===== config.mk =====
export PLATFORM = asap7
export DESIGN_NAME = intersection_controller_flat
export DESIGN_NICKNAME = d
export VERILOG_FILES = /design/src/rtl/traffic_pkg.sv /design/src/rtl/intersection_controller_if.sv /design/src/rtl/intersection_controller_phase_timer.sv /design/src/rtl/intersection_controller.sv /design/src/flat_wrapper.sv
export SDC_FILE = /design/constraint.sdc
export NUM_CORES = 1
export LEC_CHECK = 0
export ABC_AREA = 1
export BUFFER_PORTS_ARGS = -buffer_cell BUFx2_ASAP7_75t_R
export CAP_MARGIN = 20
export CORE_MARGIN = 1
export CORE_UTILIZATION = 58
export CORNER = BC
export CTS_CLUSTER_SIZE = 8
export DETAILED_ROUTE_END_ITERATION = 6
export GPL_ROUTABILITY_DRIVEN = 0
export PLACE_DENSITY = 0.85
export SYNTH_ARGS = -nofsm -noshare
export SYNTH_HDL_FRONTEND = slang
export SYNTH_SLANG_ARGS = --single-unit
export TNS_END_PERCENT = 20

===== constraint.sdc =====
# times in ps, capacitances in fF
create_clock -name clk -period 490 [get_ports clk]
set_clock_uncertainty 20 [all_clocks]
set_input_delay 73.5 -clock clk [delete_from_list [all_inputs] [get_ports clk]]
set_output_delay 73.5 -clock clk [all_outputs]
set_load 2 [all_outputs]

===== src/rtl/traffic_pkg.sv =====
// Shared definitions for the intersection controller.
// Contents: light encodings, phase state codes, default timer width and
// helpers that decode a phase into the two light-head values.
package traffic_pkg;

  localparam int unsigned TW_DEFAULT = 6;

  // One-hot {R,Y,G}
  localparam logic [2:0] LIGHT_RED    = 3'b100;
  localparam logic [2:0] LIGHT_YELLOW = 3'b010;
  localparam logic [2:0] LIGHT_GREEN  = 3'b001;

  typedef enum logic [2:0] {
    MainGreen  = 3'd0,
    MainYellow = 3'd1,
    AllRed1    = 3'd2,
    SideGreen  = 3'd3,
    SideYellow = 3'd4,
    AllRed2    = 3'd5
  } state_e;

  function automatic logic [2:0] main_light_of(input state_e st);
    case (st)
      MainGreen:  main_light_of = LIGHT_GREEN;
      MainYellow: main_light_of = LIGHT_YELLOW;
      default:    main_light_of = LIGHT_RED;
    endcase
  endfunction

  function automatic logic [2:0] side_light_of(input state_e st);
    case (st)
      SideGreen:  side_light_of = LIGHT_GREEN;
      SideYellow: side_light_of = LIGHT_YELLOW;
      default:    side_light_of = LIGHT_RED;
    endcase
  endfunction

endpackage


===== src/rtl/intersection_controller_if.sv =====
// Bundle of configuration, request and light signals of the intersection
// controller.
//   cfg_main_green/cfg_side_green/cfg_yellow/cfg_allred : phase durations D
//   side_req/ped_req       : vehicle detect / pedestrian button
//   main_light/side_light  : one-hot {R,Y,G} heads
//   ped_walk               : walk indication for crossing the main road
//   phase                  : current state code (debug)
// master drives cfg/requests, slave (the controller) drives the outputs.
interface intersection_controller_if #(
  parameter int unsigned TW = 6
);
  logic [TW-1:0] cfg_main_green;
  logic [TW-1:0] cfg_side_green;
  logic [TW-1:0] cfg_yellow;
  logic [TW-1:0] cfg_allred;
  logic          side_req;
  logic          ped_req;
  logic [2:0]    main_light;
  logic [2:0]    side_light;
  logic          ped_walk;
  logic [2:0]    phase;

  modport master (
    output cfg_main_green, cfg_side_green, cfg_yellow, cfg_allred, side_req, ped_req,
    input  main_light, side_light, ped_walk, phase
  );

  modport slave (
    input  cfg_main_green, cfg_side_green, cfg_yellow, cfg_allred, side_req, ped_req,
    output main_light, side_light, ped_walk, phase
  );
endinterface


===== src/rtl/intersection_controller_phase_timer.sv =====
// Phase duration down-counter.
//   clk, reset      : clock, asynchronous active-low reset (count -> 0)
//   i_load          : load i_load_val this edge (phase entry)
//   i_load_val      : duration value D; phase lasts D+1 cycles
//   i_hold_at_zero  : stay at zero instead of wrapping
//   o_zero          : count is zero, phase may exit this edge
module phase_timer #(
  parameter int unsigned TW = 6
) (
  input  logic          clk,
  input  logic          reset,
  input  logic          i_load,
  input  logic [TW-1:0] i_load_val,
  input  logic          i_hold_at_zero,
  output logic          o_zero
);

  logic [TW-1:0] r_cnt;
  logic          w_zero;

  assign w_zero = (r_cnt == '0);
  assign o_zero = w_zero;

  always_ff @(posedge clk or negedge reset) begin
    if (!reset) begin
      r_cnt <= '0;
    end else if (i_load) begin
      r_cnt <= i_load_val;
    end else if (!(w_zero && i_hold_at_zero)) begin
      r_cnt <= r_cnt - TW'(1);
    end
  end

endmodule


===== src/rtl/intersection_controller.sv =====
// Two-head intersection sequencer with pedestrian walk.
// Main road rests on green; a pending side or pedestrian request runs one
// full cycle MG -> MY -> AR1 -> SG -> SY -> AR2 -> MG.
//   clk    : system clock
//   reset  : asynchronous active-low reset
//   bus    : intersection_controller_if.slave (cfg, requests, lights, walk, phase)
module intersection_controller
  import traffic_pkg::*;
#(
  parameter int unsigned TW = TW_DEFAULT
) (
  input logic                      clk,
  input logic                      reset,
  intersection_controller_if.slave bus
);

  state_e        r_state;
  state_e        w_state_d;
  logic          r_side_pend;
  logic          r_ped_pend;
  logic          r_ped_walk;
  logic [2:0]    r_main_light;
  logic [2:0]    r_side_light;

  logic          w_zero;
  logic          w_load;
  logic [TW-1:0] w_load_val;
  logic          w_side_in;
  logic          w_ped_in;
  logic          w_enter_sg;
  logic          w_side_pend_d;
  logic          w_ped_pend_d;
  logic          w_ped_walk_d;

  phase_timer #(
    .TW (TW)
  ) u_timer (
    .clk            (clk),
    .reset          (reset),
    .i_load         (w_load),
    .i_load_val     (w_load_val),
    .i_hold_at_zero (r_state == MainGreen),
    .o_zero         (w_zero)
  );

  // Request qualification: side ignored throughout SG, pedestrian only while walk is shown.
  assign w_side_in = bus.side_req && (r_state != SideGreen);
  assign w_ped_in  = bus.ped_req && !((r_state == SideGreen) && r_ped_walk);

  always_comb begin
    w_state_d  = r_state;
    w_load     = 1'b0;
    w_load_val = '0;
    case (r_state)
      MainGreen: begin
        if (w_zero && (r_side_pend || r_ped_pend)) begin
          w_state_d  = MainYellow;
          w_load     = 1'b1;
          w_load_val = bus.cfg_yellow;
        end
      end
      MainYellow: begin
        if (w_zero) begin
          w_state_d  = AllRed1;
          w_load     = 1'b1;
          w_load_val = bus.cfg_allred;
        end
      end
      AllRed1: begin
        if (w_zero) begin
          w_state_d  = SideGreen;
          w_load     = 1'b1;
          w_load_val = bus.cfg_side_green;
        end
      end
      SideGreen: begin
        if (w_zero) begin
          w_state_d  = SideYellow;
          w_load     = 1'b1;
          w_load_val = bus.cfg_yellow;
        end
      end
      SideYellow: begin
        if (w_zero) begin
          w_state_d  = AllRed2;
          w_load     = 1'b1;
          w_load_val = bus.cfg_allred;
        end
      end
      AllRed2: begin
        if (w_zero) begin
          w_state_d  = MainGreen;
          w_load     = 1'b1;
          w_load_val = bus.cfg_main_green;
        end
      end
      default: begin
        // Corrupted code: park in clearance with an expired timer
        w_state_d  = AllRed2;
        w_load     = 1'b1;
        w_load_val = '0;
      end
    endcase
  end

  assign w_enter_sg = (w_state_d == SideGreen) && (r_state != SideGreen);

  always_comb begin
    w_side_pend_d = r_side_pend || w_side_in;
    w_ped_pend_d  = r_ped_pend || w_ped_in;
    w_ped_walk_d  = 1'b0;
    if (w_enter_sg) begin
      // Clear wins over a same-edge set; that request is served by this cycle
      w_side_pend_d = 1'b0;
      w_ped_pend_d  = 1'b0;
      w_ped_walk_d  = r_ped_pend || w_ped_in;
    end else if (w_state_d == SideGreen) begin
      w_ped_walk_d  = r_ped_walk;
    end
  end

  always_ff @(posedge clk or negedge reset) begin
    if (!reset) begin
      r_state      <= AllRed2;
      r_side_pend  <= 1'b0;
      r_ped_pend   <= 1'b0;
      r_ped_walk   <= 1'b0;
      r_main_light <= LIGHT_RED;
      r_side_light <= LIGHT_RED;
    end else begin
      r_state      <= w_state_d;
      r_side_pend  <= w_side_pend_d;
      r_ped_pend   <= w_ped_pend_d;
      r_ped_walk   <= w_ped_walk_d;
      // Lights registered from next state so they switch with the state, glitch-free
      r_main_light <= main_light_of(w_state_d);
      r_side_light <= side_light_of(w_state_d);
    end
  end

  assign bus.main_light = r_main_light;
  assign bus.side_light = r_side_light;
  assign bus.ped_walk   = r_ped_walk;
  assign bus.phase      = r_state;

endmodule


===== src/flat_wrapper.sv =====
// flat-port wrapper written by rule: the top's interface ports become plain ports
module intersection_controller_flat import traffic_pkg::*;
#(
  parameter int unsigned TW = TW_DEFAULT
)
  (clk, reset, bus_cfg_main_green, bus_cfg_side_green, bus_cfg_yellow, bus_cfg_allred, bus_side_req, bus_ped_req, bus_main_light, bus_side_light, bus_ped_walk, bus_phase);
  intersection_controller_if #(.TW(TW)) bus_i ();
  input logic clk;
  input logic reset;
  input wire logic [$bits(bus_i.cfg_main_green)-1:0] bus_cfg_main_green;
  input wire logic [$bits(bus_i.cfg_side_green)-1:0] bus_cfg_side_green;
  input wire logic [$bits(bus_i.cfg_yellow)-1:0] bus_cfg_yellow;
  input wire logic [$bits(bus_i.cfg_allred)-1:0] bus_cfg_allred;
  input wire logic [$bits(bus_i.side_req)-1:0] bus_side_req;
  input wire logic [$bits(bus_i.ped_req)-1:0] bus_ped_req;
  output wire logic [$bits(bus_i.main_light)-1:0] bus_main_light;
  output wire logic [$bits(bus_i.side_light)-1:0] bus_side_light;
  output wire logic [$bits(bus_i.ped_walk)-1:0] bus_ped_walk;
  output wire logic [$bits(bus_i.phase)-1:0] bus_phase;
  assign bus_i.cfg_main_green = bus_cfg_main_green;
  assign bus_i.cfg_side_green = bus_cfg_side_green;
  assign bus_i.cfg_yellow = bus_cfg_yellow;
  assign bus_i.cfg_allred = bus_cfg_allred;
  assign bus_i.side_req = bus_side_req;
  assign bus_i.ped_req = bus_ped_req;
  assign bus_main_light = bus_i.main_light;
  assign bus_side_light = bus_i.side_light;
  assign bus_ped_walk = bus_i.ped_walk;
  assign bus_phase = bus_i.phase;
  intersection_controller #(.TW(TW)) u_core (.clk(clk), .reset(reset), .bus(bus_i));
endmodule

==> metrics.md, run 1 <==
| Metric | Value |
|---|---|
| P per Cell Area | 3270 nW/µm² |
| P_leak | 0.0138 µW |
| CP endpoint kind | flop |
| Clk root buf | BUFx2 |
| Routed wire length | 362 µm |
| Run status | complete, no violations |
| Most numerous cell in the Yosys netlist | INVx1 |
| Critical path data arrival time | 274 ps |
| Top-area cell type share of the netlist area | 33.7% |
| CTS Sinks | 18 |
| CP startpoint kind | flop |
| Routed len/inst | 1.47 µm |
| Cell taking the most area after synthesis | DFFASRHQNx1 |
| Synth Register Bits | 18 |
| Mapped Area | 20.3 µm² |
| Top FF cell, synth | DFFASRHQNx1 |
| Global-route wire length before repair | 617 µm |
| Final period utilization | 55.1% |
| CTS tree | done |
| Ys Warns | 1 |
| Worst Path Required | 494 ps |
| Total track usage | 8.02% |
| Reg2Reg Depth | 8 |
| Peak VDD IR | 2740 µV |
| Worst hold margin | 24.1 ps |
| Die H | 7.91 µm |
| R2R Setup Slk | 220 ps |
| Final antenna diode count | 0 |
| Post-route ant nets | 0 |
| I/O Buffers | 37 |
| Residual DRC count | 0 |
| Worst-Skew Late Latency | 34 ps |
| # Post-CTS Setup Buffers | 0 |
| Setup TNS | 0 ps |
| Die X | 7.91 µm |
| Vias per cell | 5.47 |
| Resized Gates After CTS | 0 |
| DP Wirelength | 315 µm |
| Core area | 33.1 µm² |
| Clock Path Buffers | 2 |
| Final WS setup | 220 ps |
| Max Slew Vio Count | 0 |
| Largest net degree at the start of global routing | 19 |
| Htree depth | 1 |
| RSZ-0062 raised after global routing | no |
| Worst reg2reg startpoint | u_core.bus.phase[2] |
| Area grow syn2layout | 22.6% |
| # setup viols final | 0 |
| Row count | 21 |
| Pwr Total | 81.3 µW |
| CTS buffer count | 3 |
| Worst Max-Slew Pin Slew | 120 ps |
| Total gr overflow | 0 |
| Slew HR | 62.6% |
| IO Count | 38 |
| Vias in the first global route | 1413 |
| Layout Nets | 234 |
| Post-synth cell types | 25 |
| Die area | 62.6 µm² |
| List of most frequent post-synthesis cells | INVx1 (23), NOR2x1 (22), AOI21x1 (20) |
| Period minus WS final | 270 ps |
| Post-Syn Instances | 153 |
| Async SR Flop Fraction | 100% |
| Syn Area/Cell | 0.132 µm² |
| Worst-path fanout max | 13 |
| Area contributors post-synth | DFFASRHQNx1 (34%), AOI21x1 (12%), NOR2x1 (9.5%) |
| Clock transition at path regs | 25 ps |
| Via count | 1352 |
| Share of cells above drive strength 1 | 33.2% |
| Post-synthesis sequential area ratio | 33.7% |
| Drt first pass iters | 2 |
| DR iter-0 viols | 10 |
| Worst hold path class | input pin to asynchronous set/reset pin |
| R2r endpoint | u_core.bus.side_light[1] |
| Fmax | 3700 MHz |
| Total of max-cap violations | 0 |
| Starting Density | 61.3% |
| Setup Crit Path Kind | flop to flop |
| Fin. Hold Viols | 0 |
| CTS Hold Buffers Added | 0 |
| Pre-CTS setup slack | 222 ps |
-- placed cells by master, fill, tap and decap left out, drive strengths merged --
cell,n
OA21,2
AO22,1
OR2,1
AO21,5
INV,29
AND3,3
NAND3,9
DFFASRHQN,18
XNOR2,3
NOR3,6
AND2,5
OAI21,8
AOI21,20
NOR2,27
BUF,41
TIEHI,18
NAND2,8
XOR2,1
-- logic make-up (layout without fill, tap and decap cells) --
| logic type | count (synthesis) | after routing | share of synthesized area, % |
|---|---|---|---|
| AND/OR/NAND/NOR | 59 | 59 | 33.7 |
| AO/OA/AOI/OAI | 36 | 36 | 19.9 |
| buffers and inverters | 35 | 70 | 9.28 |
| flip-flops | 18 | 18 | 33.7 |
| XOR/XNOR | 4 | 4 | 3.17 |
| other | 1 | 18 | 0.216 |
-- how the worst max path moves through the flow --
| stage | to | start |
|---|---|---|
| 2_1_floorplan | u_core.bus.side_light[1] | u_core.u_timer.r_cnt[0] |
| 3_3_place_gp | u_core.bus.side_light[1] | u_core.bus.phase[2] |
| 3_5_place_dp | u_core.bus.side_light[1] | u_core.bus.phase[2] |
| 4_1_cts | u_core.bus.side_light[1] | u_core.bus.phase[2] |
| 5_1_grt | u_core.bus.side_light[1] | u_core.bus.phase[2] |
| 6_report | u_core.bus.side_light[1] | u_core.bus.phase[2] |
-- report_power, final --
group | internal, µW | leakage, µW | switching (µW)
Sequential | 36.7 | 0.00202 | 0.00000000000000794
Combinational | 4.10 | 0.0115 | 5.13
Clock | 17.5 | 0.000283 | 17.9
Total | 58.2 | 0.0138 | 23.0
-- state kept, by name, indices dropped and copies added (netlist names) --
signal / cells
u_core.u_timer.r_cnt: 6
u_core.bus.main_light: 3
u_core.bus.phase: 3
u_core.bus.side_light: 3
u_core.bus.ped_walk: 1
u_core.r_ped_pend: 1
u_core.r_side_pend: 1
-- critical path: stages (launching register included) --
cell         delay (ps)
DFFASRHQNx1          92
INVx3                22
NOR2x2               15
INVx1                13
NOR2x2               12
AOI21x1              39
INVx2                13
NOR2x2               14
AND2x2               16
-- layout make-up --
type                            instances  area, µm²
Multi-Input combinational cell         99       11.5
Fill cell                             180       8.22
Sequential cell                        18       6.82
Timing Repair Buffer                   37       2.70
Inverter                               29       1.40
Tap cell                               42       1.22
Tie cell                               18      0.787
Clock buffer                            4      0.394
-- per-stage QoR --
| stage | cells | area (µm²) | util (%) |
|---|---|---|---|
| CTS | 247 | 24.8 | 75.1 |
| floorplan | 170 | 21.0 | - |
| detailed placement | 243 | 24.5 | 73.9 |
| finish | 247 | 24.8 | 75.1 |
| global placement | 243 | 24.5 | 73.9 |
| global route | 247 | 24.8 | 75.1 |
-- metal layers --
layer	wire length (µm)	up-vias	global-route usage [%]
M5	14	0	2.36
M7	0	-	0
M2	121	704	15.8
M3	190	71	17.9
M1	-	563	-
M4	36	14	2.96
M6	0	0	0
Power figures use the tool's default switching activity.
==> run 2, diff against run 1 <==
CORE_UTILIZATION = 54   (was 58)
PLACE_DENSITY = 0.8   (was 0.85)
clock period = 257 ps   (was 490 ps; I/O delays follow)
==> metrics.md, run 2 (synthesized netlist as in run 1, its figures left out) <==
| Metric | Value |
|---|---|
| Run status | complete, no violations |
| Via count | 1442 (+6.7%) |
| Fin cells | 259 (+4.9%) |
| CTS buffer count | 3 (unchanged) |
| P_leak | 0.0146 µW (+5.6%) |
| P per Cell Area | 6060 nW/µm² (+85%) |
| Clk root buf | BUFx2 |
| Residual DRC count | 0 (unchanged) |
| Largest net degree at the start of global routing | 19 (unchanged) |
| DP Wirelength | 304 µm (-3.4%) |
| Setup Crit Path Kind | flop to flop |
| Routed wire length | 352 µm (-2.8%) |
| Post-route ant nets | 0 (unchanged) |
| Total track usage | 7.43% (-0.59 points) |
| Setup TNS | 0 ps (unchanged) |
| Worst-Skew Late Latency | 33 ps (about the same) |
| Htree depth | 1 (unchanged) |
| CTS tree | done |
| Drt first pass iters | 2 (unchanged) |
| Clock transition at path regs | 23 ps (-2 ps) |
| Vias per cell | 5.57 (+1.7%) |
| Critical path data arrival time | 236 ps (-38 ps) |
| Slew HR | 76.8% (+14 points) |
| Total of max-cap violations | 0 (unchanged) |
| R2R Setup Slk | 22 ps (-198 ps) |
| CP endpoint kind | flop |
| Die area | 66.0 µm² (+5.5%) |
| Row count | 22 (+4.8%) |
| Worst reg2reg startpoint | u_core.u_timer.r_cnt[0] |
| M4 wire length | 36 µm (unchanged) |
| Period minus WS final | 235 ps (-35.3 ps) |
| Final antenna diode count | 0 (unchanged) |
| Biggest register | u_core.u_timer.r_cnt |
| Pre-CTS setup slack | 26.5 ps (-195 ps) |
| Total gr overflow | 0 (unchanged) |
| R2r endpoint | u_core.bus.main_light[0] |
| Fmax | 4260 MHz (+15%) |
| Worst hold path class | input pin to asynchronous set/reset pin |
| Worst Max-Slew Pin Slew | 74.3 ps (-45.4 ps) |
| Die X | 8.13 µm (+2.7%) |
| Placed instance count | 248 (+2.1%) |
| Worst-path fanout max | 8 (-5) |
| Footprint of the multi-input gates | 11.5 µm² (unchanged) |
| Final period utilization | 91.3% (+36 points) |
| Pwr Total | 156 µW (+91%) |
| Max reg flops | 6 (unchanged) |
| I/O Buffers | 37 (unchanged) |
| Routed len/inst | 1.36 µm (-7.3%) |
| CP startpoint kind | flop |
| Worst Path Required | 258 ps (-236 ps) |
| Clock Path Buffers | 2 (unchanged) |
| Max Slew Vio Count | 0 (unchanged) |
| RSZ-0062 raised after global routing | no |
| Area grow syn2layout | 26.7% |
| # setup viols final | 0 (unchanged) |
| Layout Nets | 244 (+4.3%) |
| Fillers | 197 (+9.4%) |
| CTS Sinks | 18 (unchanged) |
| Final WS setup | 22.3 ps (-198 ps) |
| Vias in the first global route | 1455 (+3.0%) |
| Reg2Reg Depth | 8 (unchanged) |
| # Post-CTS Setup Buffers | 0 (unchanged) |
| Die H | 8.13 µm (+2.7%) |
| Share of cells above drive strength 1 | 36.3% (+3.1 points) |
| DR iter-0 viols | 7 (-3) |
| Worst hold margin | 1.30 ps (-22.8 ps) |
| M3 routed WL | 186 µm (-2.1%) |
| Global-route wire length before repair | 630 µm (+2.1%) |
| IO Count | 38 (unchanged) |
| Most frequent cells in the layout | BUFx2 (47), INVx1 (23), NOR2x1 (22), AOI21x1 (20) |
| Wl on M2 | 115 µm (-5.0%) |
| Core area | 35.9 µm² (+8.6%) |
| Commonest non-fill, non-tap cell in the layout | BUFx2 |
| CTS Hold Buffers Added | 7 (+7) |
| Fin. Hold Viols | 0 (unchanged) |
| Resized Gates After CTS | 0 (unchanged) |
| Peak VDD IR | 2340 µV (-15%) |
| Starting Density | 56.4% (-4.9 points) |
| Register Area | 6.82 µm² (unchanged) |
[run 2: cell count changes in the layout (fill, tap and decap cells not counted)]
cell	before	now
BUFx3	0	3
BUFx2	40	47
[run 2: how the worst max path moves through the flow]
stage / from / end / slack (ps) / cells after the start
2_1_floorplan: u_core.u_timer.r_cnt[0] / u_core.bus.side_light[1] / 27 / 8
6_report: u_core.u_timer.r_cnt[0] / u_core.bus.main_light[0] / 22 / 8
5_1_grt: u_core.u_timer.r_cnt[0] / u_core.bus.main_light[0] / 17 / 8
3_3_place_gp: u_core.u_timer.r_cnt[0] / u_core.bus.main_light[0] / 32 / 8
3_5_place_dp: u_core.u_timer.r_cnt[0] / u_core.bus.main_light[0] / 26 / 8
4_1_cts: u_core.u_timer.r_cnt[0] / u_core.bus.main_light[0] / 23 / 8
[run 2: layout make-up]
type / instances / area share, %
multi-input cells: 99 / 44.9
flip-flops and latches: 18 / 26.6
repair buffers: 47 / 13.5
inverters: 29 / 5.45
well taps: 44 / 5.00
tie cells: 18 / 3.07
clock buffers: 4 / 1.53
[run 2: report_power, final]
group	switching [µW]	internal [µW]
registers	0.0000000000000142	70.0
clock network	32.5	33.3
logic	10.2	9.57
total	42.7	113
[run 2: stage by stage]
stage	utilization [%]	area, µm²
floorplan	-	21.0
global placement	69.0	24.8
detailed placement	69.0	24.8
CTS	71.5	25.7
global route	71.5	25.7
finish	71.5	25.7
[run 2: layer usage]
| layer | vias up | track usage, % | part of all wire (%) |
|---|---|---|---|
| M3 | 79 | 16.1 | 53 |
| M4 | 15 | 2.93 | 10 |
| M6 | 0 | 0 | 0 |
| M2 | 765 | 14.2 | 33 |
| M7 | - | 0 | 0 |
| M5 | 0 | 2.95 | 3.7 |
| M1 | 583 | - | - |
[run 2: critical path, cell delays in order (launching register included)]
cell	delay [ps]
DFFASRHQNx1	60
NAND2x2	18
NOR2x2	18
NAND2x2	22
NOR2x1	22
AND2x2	25
NOR2x1	13
NAND2x1	14
NOR2x2	8
==> run 3, diff against run 2 <==
GPL_TIMING_DRIVEN = 0   (was not set)
==> metrics.md, run 3 (synthesized netlist as in run 1, its figures left out) <==
| Metric | Value |
|---|---|
| Row count | 22 (unchanged) |
| GRT busiest layer | M3 |
| Critical path data arrival time | 248 ps (+12 ps) |
| Htree depth | 1 (unchanged) |
| Total track usage | 7.50% (+0.068 points) |
| Peak VDD IR | 2350 µV (+0.42%) |
| Pwr Total | 157 µW (+1.1%) |
| R2r endpoint | u_core.bus.side_light[1] |
| DP Wirelength | 304 µm (about the same) |
| Pre-CTS setup slack | 13.9 ps (-12.5 ps) |
| I/O Buffers | 37 (unchanged) |
| Placed Area | 25.0 µm² (+0.88%) |
| CP startpoint kind | flop |
| Final core utilization | 72.3% (+0.81 points) |
| Fillers | 198 (+0.51%) |
| Buf/Inv on CP | 1 (+1) |
| P_leak | 0.0150 µW (+2.4%) |
| Drt first pass iters | 2 (unchanged) |
| Global routing usage on M4 | 3.06% (+0.12 points) |
| CP Depth | 8 (unchanged) |
| Setup TNS | 0 ps (unchanged) |
| Clock transition at path regs | 24 ps (about the same) |
| # setup viols final | 0 (unchanged) |
| Layout Nets | 248 (+1.6%) |
| Setup Crit Path Kind | flop to flop |
| Via count | 1440 (-0.14%) |
| Run status | complete, no violations |
| Routed wire length | 362 µm (+2.8%) |
| Largest net degree at the start of global routing | 19 (unchanged) |
| Grt M3 use | 15.9% (-0.14 points) |
| Routed len/inst | 1.38 µm (+1.3%) |
| DR iter-0 viols | 56 (+49) |
| Biggest register | u_core.u_timer.r_cnt |
| CTS tree | done |
| Resized Gates After CTS | 0 (unchanged) |
| Area grow syn2layout | 28.1% |
| Clk root buf | BUFx2 |
| Fin. Hold Viols | 0 (unchanged) |
| Period minus WS final | 246 ps (+11.7 ps) |
| Slew HR | 76.1% (-0.66 points) |
| Core area | 35.9 µm² (unchanged) |
| Starting Density | 56.4% (unchanged) |
| Global-route wire length before repair | 640 µm (+1.6%) |
| Worst hold path class | input pin to flop |
| Crit path max-delay family | simple AND/OR/NAND/NOR gates |
| Max reg flops | 6 (unchanged) |
| Vias per cell | 5.48 (-1.7%) |
| CP endpoint kind | flop |
| Total of max-cap violations | 0 (unchanged) |
| Total gr overflow | 0 (unchanged) |
| Max Slew Vio Count | 0 (unchanged) |
| CTS Sinks | 18 (unchanged) |
| R2R Setup Slk | 11 ps (-12 ps) |
| Most frequent cells in the layout | BUFx2 (51), INVx1 (23), NOR2x1 (22), AOI21x1 (20) |
| Crit path capture | u_core.bus.side_light[1] |
| Die X | 8.13 µm (unchanged) |
| Residual DRC count | 0 (unchanged) |
| Share of cells above drive strength 1 | 37.4% (+1.2 points) |
| Final period utilization | 95.9% (+4.6 points) |
| Reg2Reg Depth | 8 (unchanged) |
| Max stage delay on crit path | 60 ps (about the same) |
| Final antenna diode count | 0 (unchanged) |
| # Post-CTS Setup Buffers | 0 (unchanged) |
| Worst-Skew Late Latency | 33 ps (about the same) |
| CTS buffer count | 3 (unchanged) |
| Commonest non-fill, non-tap cell in the layout | BUFx2 |
| Final WS setup | 10.6 ps (-11.7 ps) |
| Post-route ant nets | 0 (unchanged) |
| Worst-path fanout max | 8 (unchanged) |
| Slowest-stage cell, CP | DFFASRHQNx1 |
| Die area | 66.0 µm² (unchanged) |
| RSZ-0062 raised after global routing | no |
| Critical path, cell by cell | NAND2x2 -> NOR2x2 -> NAND2x2 -> NOR2x2 -> AOI21x1 -> INVx2 -> NOR2x2 -> AND2x2 |
| Fmax | 4060 MHz (-4.8%) |
| Worst Max-Slew Pin Slew | 76.4 ps (+2.11 ps) |
| Die H | 8.13 µm (unchanged) |
| IO Count | 38 (unchanged) |
| Most used cell, CP | NOR2x2 |
| Post-route cell area | 26.0 µm² (+1.1%) |
| Worst Path Required | 259 ps (about the same) |
| Setup crit start | u_core.u_timer.r_cnt[0] |
| Vias in the first global route | 1467 (+0.82%) |
| M2 Use GR | 14.5% (+0.36 points) |
| P per Cell Area | 6050 nW/µm² (about the same) |
| Clock Path Buffers | 2 (unchanged) |
| Worst reg2reg startpoint | u_core.u_timer.r_cnt[0] |
run 3: changes by cell type in the layout (fill, tap and decap cells not counted):
| cell | change |
|---|---|
| BUFx2 | +4 |
run 3: repair_timing:
| item | 4_1_cts | 5_1_grt |
|---|---|---|
| endpoints found under the hold margin | 24 | 1 |
| endpoints found under the setup margin | 0 | 0 |
| hold buffers | 7 | 1 |
run 3: worst min-delay path, stage by stage:
cell and delay, ps:
BUFx2 10, INVx1 4, OA21x2 14, NOR2x1 6
run 3: final cells by class:
type | count | area [µm²] | share of cell area, %
Tie cell | 18 | 0.787 | 3.03
Clock buffer | 4 | 0.394 | 1.52
Tap cell | 44 | 1.28 | 4.94
Inverter | 29 | 1.40 | 5.39
Buffer | 6 | 0.481 | 1.85
Multi-Input combinational cell | 99 | 11.5 | 44.4
Sequential cell | 18 | 6.82 | 26.3
Timing Repair Buffer | 45 | 3.28 | 12.6
run 3: worst min path at each step:
stage	start	slack (ps)	cells past startpoint	to
after CTS	reset	0.9	2	u_core.bus.side_light[1]
after global routing	bus_side_req	6	4	u_core.r_side_pend
after detailed placement	reset	28	1	u_core.bus.side_light[1]
final	bus_side_req	6	4	u_core.r_side_pend
after floorplan	reset	-7	0	u_core.bus.main_light[2]
after global placement	reset	27	1	u_core.bus.side_light[1]
run 3: power breakdown:
group	total (µW)	switching [µW]	internal, µW	leakage (µW)
Combinational	20.2	10.4	9.82	0.0127
Sequential	69.9	0.0000000000000149	69.9	0.00202
Clock	67.1	33.8	33.3	0.000283
run 3: routing by layer:
| metal | part of all wire, % | routed length [µm] |
|---|---|---|
| M7 | 0 | 0 |
| M6 | 0 | 0 |
| M5 | 3.9 | 14 |
| M4 | 11 | 40 |
| M3 | 52 | 187 |
| M2 | 33 | 119 |
run 3: metrics by stage:
step	hold WS (ps)	cells
after CTS	0.915	262
final	5.58	263
after detailed placement	27.7	251
after global routing	6.04	263
after floorplan	-7.24	170
after global placement	27.0	251
